$ cat config.mk
export PLATFORM = asap7
export DESIGN_NAME = bcd_convert_scheduler
export DESIGN_NICKNAME = d
export VERILOG_FILES = /design/src/rtl/bcd_convert_scheduler.sv
export SDC_FILE = /design/constraint.sdc
export NUM_CORES = 1
export LEC_CHECK = 0
export BUFFER_PORTS_ARGS = -buffer_cell BUFx2_ASAP7_75t_R
export CORE_MARGIN = 2
export CORE_UTILIZATION = 35
export CORNER = BC
export CTS_CLUSTER_DIAMETER = 20
export DETAILED_ROUTE_END_ITERATION = 8
export GPL_TIMING_DRIVEN = 0
export SLEW_MARGIN = 20
export SYNTH_ARGS = -nofsm -noshare
export SYNTH_HDL_FRONTEND = slang
export SYNTH_SLANG_ARGS = --single-unit
$ cat constraint.sdc
# times in ps, capacitances in fF
create_clock -name iClk -period 190 [get_ports iClk]
set_input_delay 28.5 -clock iClk [delete_from_list [all_inputs] [get_ports iClk]]
set_output_delay 28.5 -clock iClk [all_outputs]
set_load 3 [all_outputs]
$ cat src/rtl/bcd_convert_scheduler.sv
// Round-robin scheduler sharing one binary-to-BCD converter among NUM_REQ requesters.
// Optional converter watchdog enabled by defining BCD_SCHED_TIMEOUT_EN.
module bcd_convert_scheduler #(
   parameter int NUM_REQ     = 4,
   parameter int DATA_W      = 8,
   parameter int BCD_W       = 12,
   parameter int TIMEOUT_CYC = 32
) (
   input  logic                        iClk,
   input  logic                        iRst_n,
   input  logic [NUM_REQ-1:0]          iReq,
   input  logic [NUM_REQ*DATA_W-1:0]   iData,
   output logic [NUM_REQ-1:0]          oAck,
   output logic [BCD_W-1:0]            oResult,
   output logic                        oBusy,
   output logic                        oConvStart,
   output logic [DATA_W-1:0]           oConvData,
   input  logic                        iConvDone,
   input  logic [BCD_W-1:0]            iConvBcd,
   output logic                        oErr
);

   localparam int IDX_W = (NUM_REQ > 1) ? $clog2(NUM_REQ) : 1;

   typedef enum logic [1:0] {IDLE, START, WAIT, RESP} state_t;

   state_t           state, state_nxt;
   logic [IDX_W-1:0] ptr, idx, grant_idx, idx_inc;
   logic [IDX_W:0]   cand;
   logic             grant_vld;
   logic             timeout;

   // Scan offsets from highest to lowest so the nearest set bit at/after ptr wins.
   always_comb begin
      grant_vld = 1'b0;
      grant_idx = '0;
      cand      = '0;
      for (int i = NUM_REQ-1; i >= 0; i--) begin
         cand = {1'b0, ptr} + (IDX_W+1)'(i);
         if (cand >= (IDX_W+1)'(NUM_REQ)) cand = cand - (IDX_W+1)'(NUM_REQ);
         if (iReq[cand[IDX_W-1:0]]) begin
            grant_vld = 1'b1;
            grant_idx = cand[IDX_W-1:0];
         end
      end
   end

   assign idx_inc = (idx == IDX_W'(NUM_REQ-1)) ? '0 : idx + 1'b1;

`ifdef BCD_SCHED_TIMEOUT_EN
   localparam int CNT_W = $clog2(TIMEOUT_CYC+1);

   logic [CNT_W-1:0] wait_cnt;
   logic             err;

   // A done arriving on the limit cycle wins over the timeout.
   assign timeout = (state == WAIT) && !iConvDone &&
                    (wait_cnt == CNT_W'(TIMEOUT_CYC-1));

   always_ff @(posedge iClk or negedge iRst_n) begin
      if (!iRst_n) begin
         wait_cnt <= '0;
         err      <= 1'b0;
      end else begin
         if (state == START)     wait_cnt <= '0;
         else if (state == WAIT) wait_cnt <= wait_cnt + 1'b1;
         if (timeout)            err      <= 1'b1;
      end
   end

   assign oErr = err;
`else
   assign timeout = 1'b0;
   assign oErr    = 1'b0;
`endif

   always_ff @(posedge iClk or negedge iRst_n) begin
      if (!iRst_n) state <= IDLE;
      else         state <= state_nxt;
   end

   always_comb begin
      state_nxt  = state;
      oConvStart = 1'b0;
      oAck       = '0;
      oBusy      = 1'b1;
      case (state)
         IDLE: begin
            oBusy = 1'b0;
            if (grant_vld) state_nxt = START;
         end
         START: begin
            oConvStart = 1'b1;
            state_nxt  = WAIT;
         end
         WAIT: begin
            if (iConvDone || timeout) state_nxt = RESP;
         end
         RESP: begin
            oAck[idx] = 1'b1;
            state_nxt = IDLE;
         end
         default: state_nxt = IDLE;
      endcase
   end

   // Operand and index are frozen at grant; requester changes after that are ignored.
   always_ff @(posedge iClk or negedge iRst_n) begin
      if (!iRst_n) begin
         idx       <= '0;
         ptr       <= '0;
         oConvData <= '0;
         oResult   <= '0;
      end else begin
         case (state)
            IDLE: begin
               if (grant_vld) begin
                  idx       <= grant_idx;
                  oConvData <= iData[int'(grant_idx)*DATA_W +: DATA_W];
               end
            end
            WAIT: begin
               if (iConvDone)    oResult <= iConvBcd;
               else if (timeout) oResult <= '1;
            end
            RESP:    ptr <= idx_inc;
            default: ;
         endcase
      end
   end

endmodule

==> results of run 1 <==
[layout by cell type (no fill, tap or decap), types with 3 or more instances in the layout]
cell type	instances
AND2x2	17
AND3x1	5
AND4x1	16
AO21x1	18
AO222x2	8
AOI221x1	9
BUFx2	99
BUFx3	14
BUFx6f	9
DFFASRHQNx1	26
INVx1	27
NAND2x1	4
NOR2x1	26
OA211x2	9
OA21x2	3
OAI21x1	9
OR4x1	9
TIEHIx1	26
[worst max path at each step]
stage	to	slack, ps	cells past startpoint
finish	oConvData[5]	-9	7
global route	oConvData[4]	-13	7
CTS	oConvData[5]	-17	7
detailed placement	oConvData[4]	-18	6
global placement	oConvData[4]	-18	6
floorplan	oConvData[4]	-6	7
[per-layer routing]
metal	vias up	GRT usage	wire, µm
M1	986	-	-
M2	1292	0.109	272
M3	128	0.104	345
M4	62	0.0122	51
M5	0	0.0358	82
M6	0	0	0
M7	-	0	0
[cell families after synthesis]
family                 Yosys count  synth area share
buffers and inverters           47             0.108
flip-flops                      26             0.353
AO/OA/AOI/OAI                   57             0.264
AND/OR/NAND/NOR                 79             0.261
XOR/XNOR                         2            0.0115
other                            2           0.00313
[worst max-delay path, stage by stage (launching register included)]
cell	delay [ps]
DFFASRHQNx1	52
AND2x2	20
AO21x1	20
BUFx6f	16
BUFx12f	14
AO222x2	27
OA211x2	23
OR4x1	23
[power by group]
| group | switching, W | internal, W | total (W) | leakage, nW |
|---|---|---|---|---|
| sequential | 0.0000876 | 0.000357 | 0.000445 | 3.00 |
| combinational | 0.000507 | 0.000509 | 0.00102 | 16.8 |
| clock | 0.0000665 | 0.0000250 | 0.0000914 | 0.179 |
[registers in the layout (all words and copies together) (netlist names)]
name,count
ptr,2
state,2
idx,2
oConvData,8
oResult,12
[through the flow]
step	area (µm²)	std cells
after floorplan	29.2	238
after global placement	36.6	378
after detailed placement	36.6	378
after CTS	38.3	399
after global routing	39.1	406
final	39.1	406
[timing repair]
action                     in CTS  in global routing
gates resized for setup         4                  6
setup buffers                   5                  6
hold endpoints to repair       26                  0
setup endpoints to repair      13                 11
hold buffers                   13                  0
pin swaps                       8                  3
gates cloned                    0                  1
[final cells by class]
type / count / share of cell area
multi-input combinational: 138 / 0.382
sequential: 26 / 0.252
timing repair buffer: 101 / 0.197
buffer: 19 / 0.0529
tap: 64 / 0.0477
inverter: 27 / 0.0302
tie: 27 / 0.0302
clock buffer: 3 / 0.00559
clock inverter: 1 / 0.00186
==> impl_metrics.toml, run 1 <==
[sta]
drv_slew = 0
final-hold-violation-count = 0
worst_pin_slew_ps = 85.5
finalSetupViolations = 8
max_clock_freq_ghz = 5.01
setup_ws_ps = -9.45
slew_headroom = 0.733
layout_min_cycle_time_ps = 199
rsz0062_at_grt = "yes"
fin_tns_setup_ps = -47.1
hold_slack_ps = 7.36
finClkSkew_ps = 3.50
fin_crit_sh = 1.05

[clock_network]
clk_path_buf_depth = 2
cts_tree = "done"
cts_sinks = 26
htreeDepth = 1
numCtsBuffers = 3
clk_pin_slew_ps = 35
clock_latency_ps = 38
root_buffer = "BUFx2"

[setup_path]
reg2reg_depth = 7
timing.rr.start = "ptr[1]"
cp_max_fo = 7
startpoint_type = "register"
critPathRequiredTime_ps = 226
reg2reg_slack_ps = -9
worstSetupStartpoint = "ptr[1]"
critPathCaptureType = "register"
critPathArrivalTime_ps = 236
r2r_end = "oConvData[5]"
critPathKind = "register to register"

[detailed_routing]
drt_iter0_drc = 44
first_pass_iters = 3
wl_per_cell_um = 1.85
route.detailed.drc = 0
vias = 2468
wl_um = 751
drtAntennaViolNets = 0
drt-vias-per-instance = 6.08

[final_layout]
fill_cells = 478
nets = 394
multi_input_area_um2 = 15.0
final_layout_size_suffix_gt1_frac = 0.482
regArea_um2 = 9.86
syn_to_final_growth_pct = 40.2
antennaDiodeCount = 0
fin_util = 0.512

[synth]
ys_ff_latch = 26
synth_top_cell_by_area = "DFFASRHQNx1"
syn_avg_cell_area_um2 = 0.131
seq_area_frac_synth = 0.353
syn_inst = 213
synth_cell_types = 25
syn_area_um2 = 27.9
synth_top_area_share = 0.353
async_reset_ff_frac = 1.00
synthFlopType = "DFFASRHQNx1"
synth_area_leaders = "DFFASRHQNx1 35%, NOR2x1 8.1%, AOI221x1 6.6%, AND4x1 5.8%, AO21x1 5.6%"
ys_warn_count = 1
netlist_top_cells_count = "27 x INVx1, 26 x DFFASRHQNx1, 26 x NOR2x1, 18 x AO21x1, 17 x AND2x2"
yosys.cell_count.top_type = "INVx1"

[run_status]
violations = "setup timing"
outcome = "finished, violations left"

[die]
ios = 78
die_h_um = 12.9
core_um2 = 76.5
rows = 32
dieWidth_um = 12.9
start_util = 0.365
die_area_um2 = 167

[placed_design]
port-buffer-count = 76
place.gp.congestion = 0.550
dp_hpwl_um = 605
dp_slack_ps = -17.8

[global_routing]
grt.total_usage = 0.0533
grt_pass1_vias = 2391
grt_max_degree = 27
grt_pass1_wl_um = 1170
grt_overflow = 0

[power]
leakage_nw = 20.0
power_w = 0.00155
ir_worst_vdd_mv = 7.82
p_per_area_mw_per_mm2 = 39700

[flow_run]
max_cap_viol_count = 0

[worst_hold_path]
min_path_type = "primary input to async pin"
(Power assumes the default switching activity.)
==> inputs of run 2 (changes only) <==
--- a/config.mk
+++ b/config.mk
@@ -6,6 +6,7 @@
 export NUM_CORES = 1
 export LEC_CHECK = 0
 export BUFFER_PORTS_ARGS = -buffer_cell BUFx2_ASAP7_75t_R
+export CAP_MARGIN = 40
 export CORE_MARGIN = 2
 export CORE_UTILIZATION = 35
 export CORNER = BC
==> constraint.sdc (replaced) <==
# times in ps, capacitances in fF
create_clock -name iClk -period 210 [get_ports iClk]
set_input_delay 31.5 -clock iClk [delete_from_list [all_inputs] [get_ports iClk]]
set_output_delay 31.5 -clock iClk [all_outputs]
set_load 3 [all_outputs]
==> impl_metrics.toml, run 2 (synthesis results as in run 1) <==
[final_layout]
top_register = "oResult"
largest_reg_flops = 12
final_common_cell = "BUFx2"
reg.largest.list = "oResult x12, oConvData x8"
layout_common_cells = "103 x BUFx2, 27 x INVx1, 26 x NOR2x1, 26 x DFFASRHQNx1, 26 x TIEHIx1"
nets = 391
antennaDiodeCount = 0
final_layout_size_suffix_gt1_frac = 0.475
fin_util = 0.507
syn_to_final_growth_pct = 39.0

[die]
rows = 32
core_um2 = 76.5
die_h_um = 12.9
start_util = 0.365
dieWidth_um = 12.9
ios = 78
die_area_um2 = 167

[sta]
finClkSkew_ps = 4.47
layout_min_cycle_time_ps = 205
drv_slew = 0
slew_headroom = 0.707
hold_slack_ps = -2.04
max_clock_freq_ghz = 4.87
worst_pin_slew_ps = 93.8
setup_ws_ps = 4.54
final-hold-violation-count = 2
finalSetupViolations = 0
fin_crit_sh = 0.978

[global_routing]
grt_overflow = 0
grt_pass1_wl_um = 1120
grt.total_usage = 0.0514
grt_max_degree = 27
grt_pass1_vias = 2269

[detailed_routing]
wl_m3_um = 318
wl_um = 730
drt-vias-per-instance = 6.14
wl_m4_um = 56
drtAntennaViolNets = 0
wl_m2_um = 275
first_pass_iters = 3
wl_per_cell_um = 1.81
route.detailed.drc = 0
vias = 2476
drt_iter0_drc = 65

[setup_path]
timing.rr.start = "ptr[1]"
critPathCaptureType = "register"
critPathArrivalTime_ps = 242
cpMaxStageDelayCell = "DFFASRHQNx1"
worstPathCellList = "INVx1 -> AO21x1 -> BUFx6f -> BUFx12f -> AO222x2 -> OA211x2 -> OR4x1"
critPathKind = "register to register"
cp_max_fo = 8
reg2reg_slack_ps = 5
startpoint_type = "register"
r2r_end = "oConvData[4]"
slowest_delay_ps = 57
critPathRequiredTime_ps = 246
reg2reg_depth = 7

[clock_network]
htreeDepth = 1
clk_pin_slew_ps = 36
root_buffer = "BUFx2"
numCtsBuffers = 3
clk_path_buf_depth = 2
clock_latency_ps = 39
cts_tree = "done"
cts_sinks = 26

[worst_hold_path]
min_path_type = "primary input to async pin"

[power]
ir_worst_vdd_mv = 6.27
p_per_area_mw_per_mm2 = 35400
power_w = 0.00137
leakage_nw = 19.6

[placed_design]
dp_slack_ps = -0.842
port-buffer-count = 76
place.gp.congestion = 0.555
dp_hpwl_um = 593

[flow_run]
max_cap_viol_count = 0

[run_status]
outcome = "finished, violations left"
violations = "hold timing"
run 2: layer usage:
metal  vias to the layer above  part of all wire  global-route usage
M1                         980                 -                   -
M7                           -                 0                   0
M6                           0                 0                   0
M2                        1294              0.38               0.111
M5                           0              0.11              0.0353
M4                          60             0.077              0.0155
M3                         142              0.44              0.0918
run 2: area by class of cell:
| type | instances | area, µm² |
|---|---|---|
| multi-input cells | 138 | 15.0 |
| well taps | 64 | 1.87 |
| clock buffers | 3 | 0.219 |
| inverters | 27 | 1.18 |
| tie cells | 27 | 1.18 |
| plain buffers | 20 | 2.10 |
| flip-flops and latches | 26 | 9.86 |
| repair buffers | 97 | 7.38 |
| fillers | 465 | 37.7 |
| clock inverters | 1 | 0.0729 |
run 2: how the worst max path moves through the flow:
stage                 from            to  depth (start not counted)
global placement    ptr[1]  oConvData[5]                          7
floorplan           ptr[1]  oConvData[4]                          7
global route        ptr[1]  oConvData[4]                          7
CTS                 ptr[1]  oConvData[4]                          7
finish              ptr[1]  oConvData[4]                          7
detailed placement  ptr[1]  oConvData[5]                          7
run 2: metrics by stage:
stage / std cells / hold WS (ps) / TNS, ps / cell area (µm²)
3_3_place_gp: 378 / 46.3 / -1.99 / 36.4
3_5_place_dp: 378 / 46.4 / -1.25 / 36.4
2_1_floorplan: 238 / 14.6 / 0 / 29.0
6_report: 403 / -2.04 / 0 / 38.8
5_1_grt: 403 / -0.656 / -1.46 / 38.8
4_1_cts: 386 / 0.270 / 0 / 37.5
run 2: timing repair:
item / CTS / global route
gates resized for setup: 3 / 0
hold endpoints to repair: 0 / 12
hold buffers: 0 / 12
gates cloned: 0 / 0
endpoints found under the setup margin: 8 / 8
setup buffers: 4 / 5
pin swaps: 6 / 1
run 2: worst max-delay path: cells and delay by family (launching register included):
family / cells / cell delay [ps]
compound gates: 3 / 73
buf+inv: 3 / 45
flops: 1 / 57
simple gates: 1 / 25
run 2: report_power, final:
part	switching (W)	internal, W	leakage, nW	total [W]
registers	0.0000821	0.000323	3.00	0.000405
clock network	0.0000605	0.0000226	0.179	0.0000831
logic	0.000446	0.000440	16.4	0.000886
total	0.000588	0.000786	19.6	0.00137
==> inputs of run 3 (changes only) <==
--- a/config.mk
+++ b/config.mk
@@ -7,12 +7,15 @@
 export LEC_CHECK = 0
 export BUFFER_PORTS_ARGS = -buffer_cell BUFx2_ASAP7_75t_R
 export CAP_MARGIN = 40
+export CELL_PAD_IN_SITES_DETAIL_PLACEMENT = 2
+export CELL_PAD_IN_SITES_GLOBAL_PLACEMENT = 2
 export CORE_MARGIN = 2
-export CORE_UTILIZATION = 35
+export CORE_UTILIZATION = 31
 export CORNER = BC
 export CTS_CLUSTER_DIAMETER = 20
 export DETAILED_ROUTE_END_ITERATION = 8
 export GPL_TIMING_DRIVEN = 0
+export PLACE_DENSITY_LB_ADDON = 0.1
 export SLEW_MARGIN = 20
 export SYNTH_ARGS = -nofsm -noshare
 export SYNTH_HDL_FRONTEND = slang
==> impl_metrics.toml, run 3 (synthesis results as in run 1) <==
[final_layout]
nets = 388
final_common_cell = "BUFx2"
antennaDiodeCount = 0
final_layout_size_suffix_gt1_frac = 0.470
stdcell_area_um2 = 38.7
fill_cells = 616
largest_reg_flops = 12
multi_input_area_um2 = 15.0
reg.largest.list = "oResult x12, oConvData x8"
top_register = "oResult"
regArea_um2 = 9.86
syn_to_final_growth_pct = 38.4
layout_common_cells = "104 x BUFx2, 27 x INVx1, 26 x NOR2x1, 26 x DFFASRHQNx1, 26 x TIEHIx1"

[sta]
worst_pin_slew_ps = 91.4
finClkSkew_ps = 3.67
max_clock_freq_ghz = 4.92
rsz0062_at_grt = "no"
fin_tns_setup_ps = 0
final-hold-violation-count = 0
setup_ws_ps = 6.91
slew_headroom = 0.714
layout_min_cycle_time_ps = 203
drv_slew = 0
hold_slack_ps = 8.77
fin_crit_sh = 0.967
finalSetupViolations = 0

[placed_design]
place_area_um2 = 36.5
dp_hpwl_um = 665
dp_slack_ps = -3.75
place.gp.congestion = 0.538
port-buffer-count = 76

[global_routing]
grt_pass1_vias = 2449
grt_overflow = 0
grt_pass1_wl_um = 1280
grt.total_usage = 0.0541
grt_max_degree = 27

[setup_path]
critPathRequiredTime_ps = 247
critPathCaptureType = "register"
cp_max_fo = 7
critPathArrivalTime_ps = 240
startpoint_type = "register"
critPathKind = "register to register"

[worst_hold_path]
min_path_type = "primary input to async pin"

[power]
ir_worst_vdd_mv = 6.73
p_per_area_mw_per_mm2 = 35400
power_w = 0.00137
leakage_nw = 19.4

[detailed_routing]
drtAntennaViolNets = 0
first_pass_iters = 2
wl_per_cell_um = 2.05
vias = 2439
routed.top_layer = "M5"
drt_iter0_drc = 75
wl_m2_um = 334
wl_um = 827
route.detailed.drc = 0
wl_m3_um = 382
drt-vias-per-instance = 6.04
wl_m4_um = 58

[die]
dieWidth_um = 13.5
die_area_um2 = 182
ios = 78
rows = 34
die_h_um = 13.5
core_um2 = 86.3
start_util = 0.324

[clock_network]
cts_tree = "done"
root_buffer = "BUFx2"
cts_sinks = 26
numCtsBuffers = 3
clk_pin_slew_ps = 35
htreeDepth = 1
clk_path_buf_depth = 2
clock_latency_ps = 38

[flow_run]
max_cap_viol_count = 0

[run_status]
outcome = "finished, final reports clean"
==> run 3: power by group <==
group	internal, W	switching, W
Clock	0.0000226	0.0000606
Sequential	0.000323	0.0000811
Combinational	0.000431	0.000452
==> run 3: critical path: stages (launching register included) <==
cell and delay, ps:
DFFASRHQNx1 55, AND2x2 21, AO21x1 17, BUFx6f 16, BUFx6f 14, AO222x2 29
OA211x2 23, OR4x1 25
==> run 3: area by class of cell <==
class,instances,area share
tie cells,27,0.0306
clock inverters,1,0.00189
clock buffers,3,0.00566
multi-input cells,138,0.387
well taps,68,0.0513
flip-flops and latches,26,0.255
plain buffers,20,0.0543
repair buffers,94,0.184
inverters,27,0.0306
==> run 3: per-stage QoR <==
stage,util,instances
finish,0.448,404
CTS,0.440,400
global placement,0.424,382
global route,0.448,404
detailed placement,0.424,382
floorplan,-,238
==> run 3: routing by layer <==
metal | vias up | global-route usage
M7 | - | 0
M1 | 974 | -
M6 | 0 | 0
M2 | 1299 | 0.119
M5 | 0 | 0.0201
M3 | 120 | 0.107
M4 | 46 | 0.0175
==> run 3: worst paths after layout <==
check	from	end	slack (ps)	cells past startpoint
hold / removal	iRst_n	oResult[4]	9	2
max in group asynchronous	iRst_n	oConvData[4]	175	2
hold reg to reg	oResult[0]	oResult[0]	53	2
min in group iClk	iConvBcd[4]	oResult[4]	13	3
setup reg to reg	ptr[1]	oConvData[6]	7	7
setup / recovery	ptr[1]	oConvData[6]	7	7
==> run 3: timing repair <==
item                       4_1_cts  5_1_grt
hold buffers                    12        1
setup buffers                    2        3
resized for setup                0        5
setup endpoints to repair        8        2
hold endpoints to repair        18        1
pin swaps                        1        3
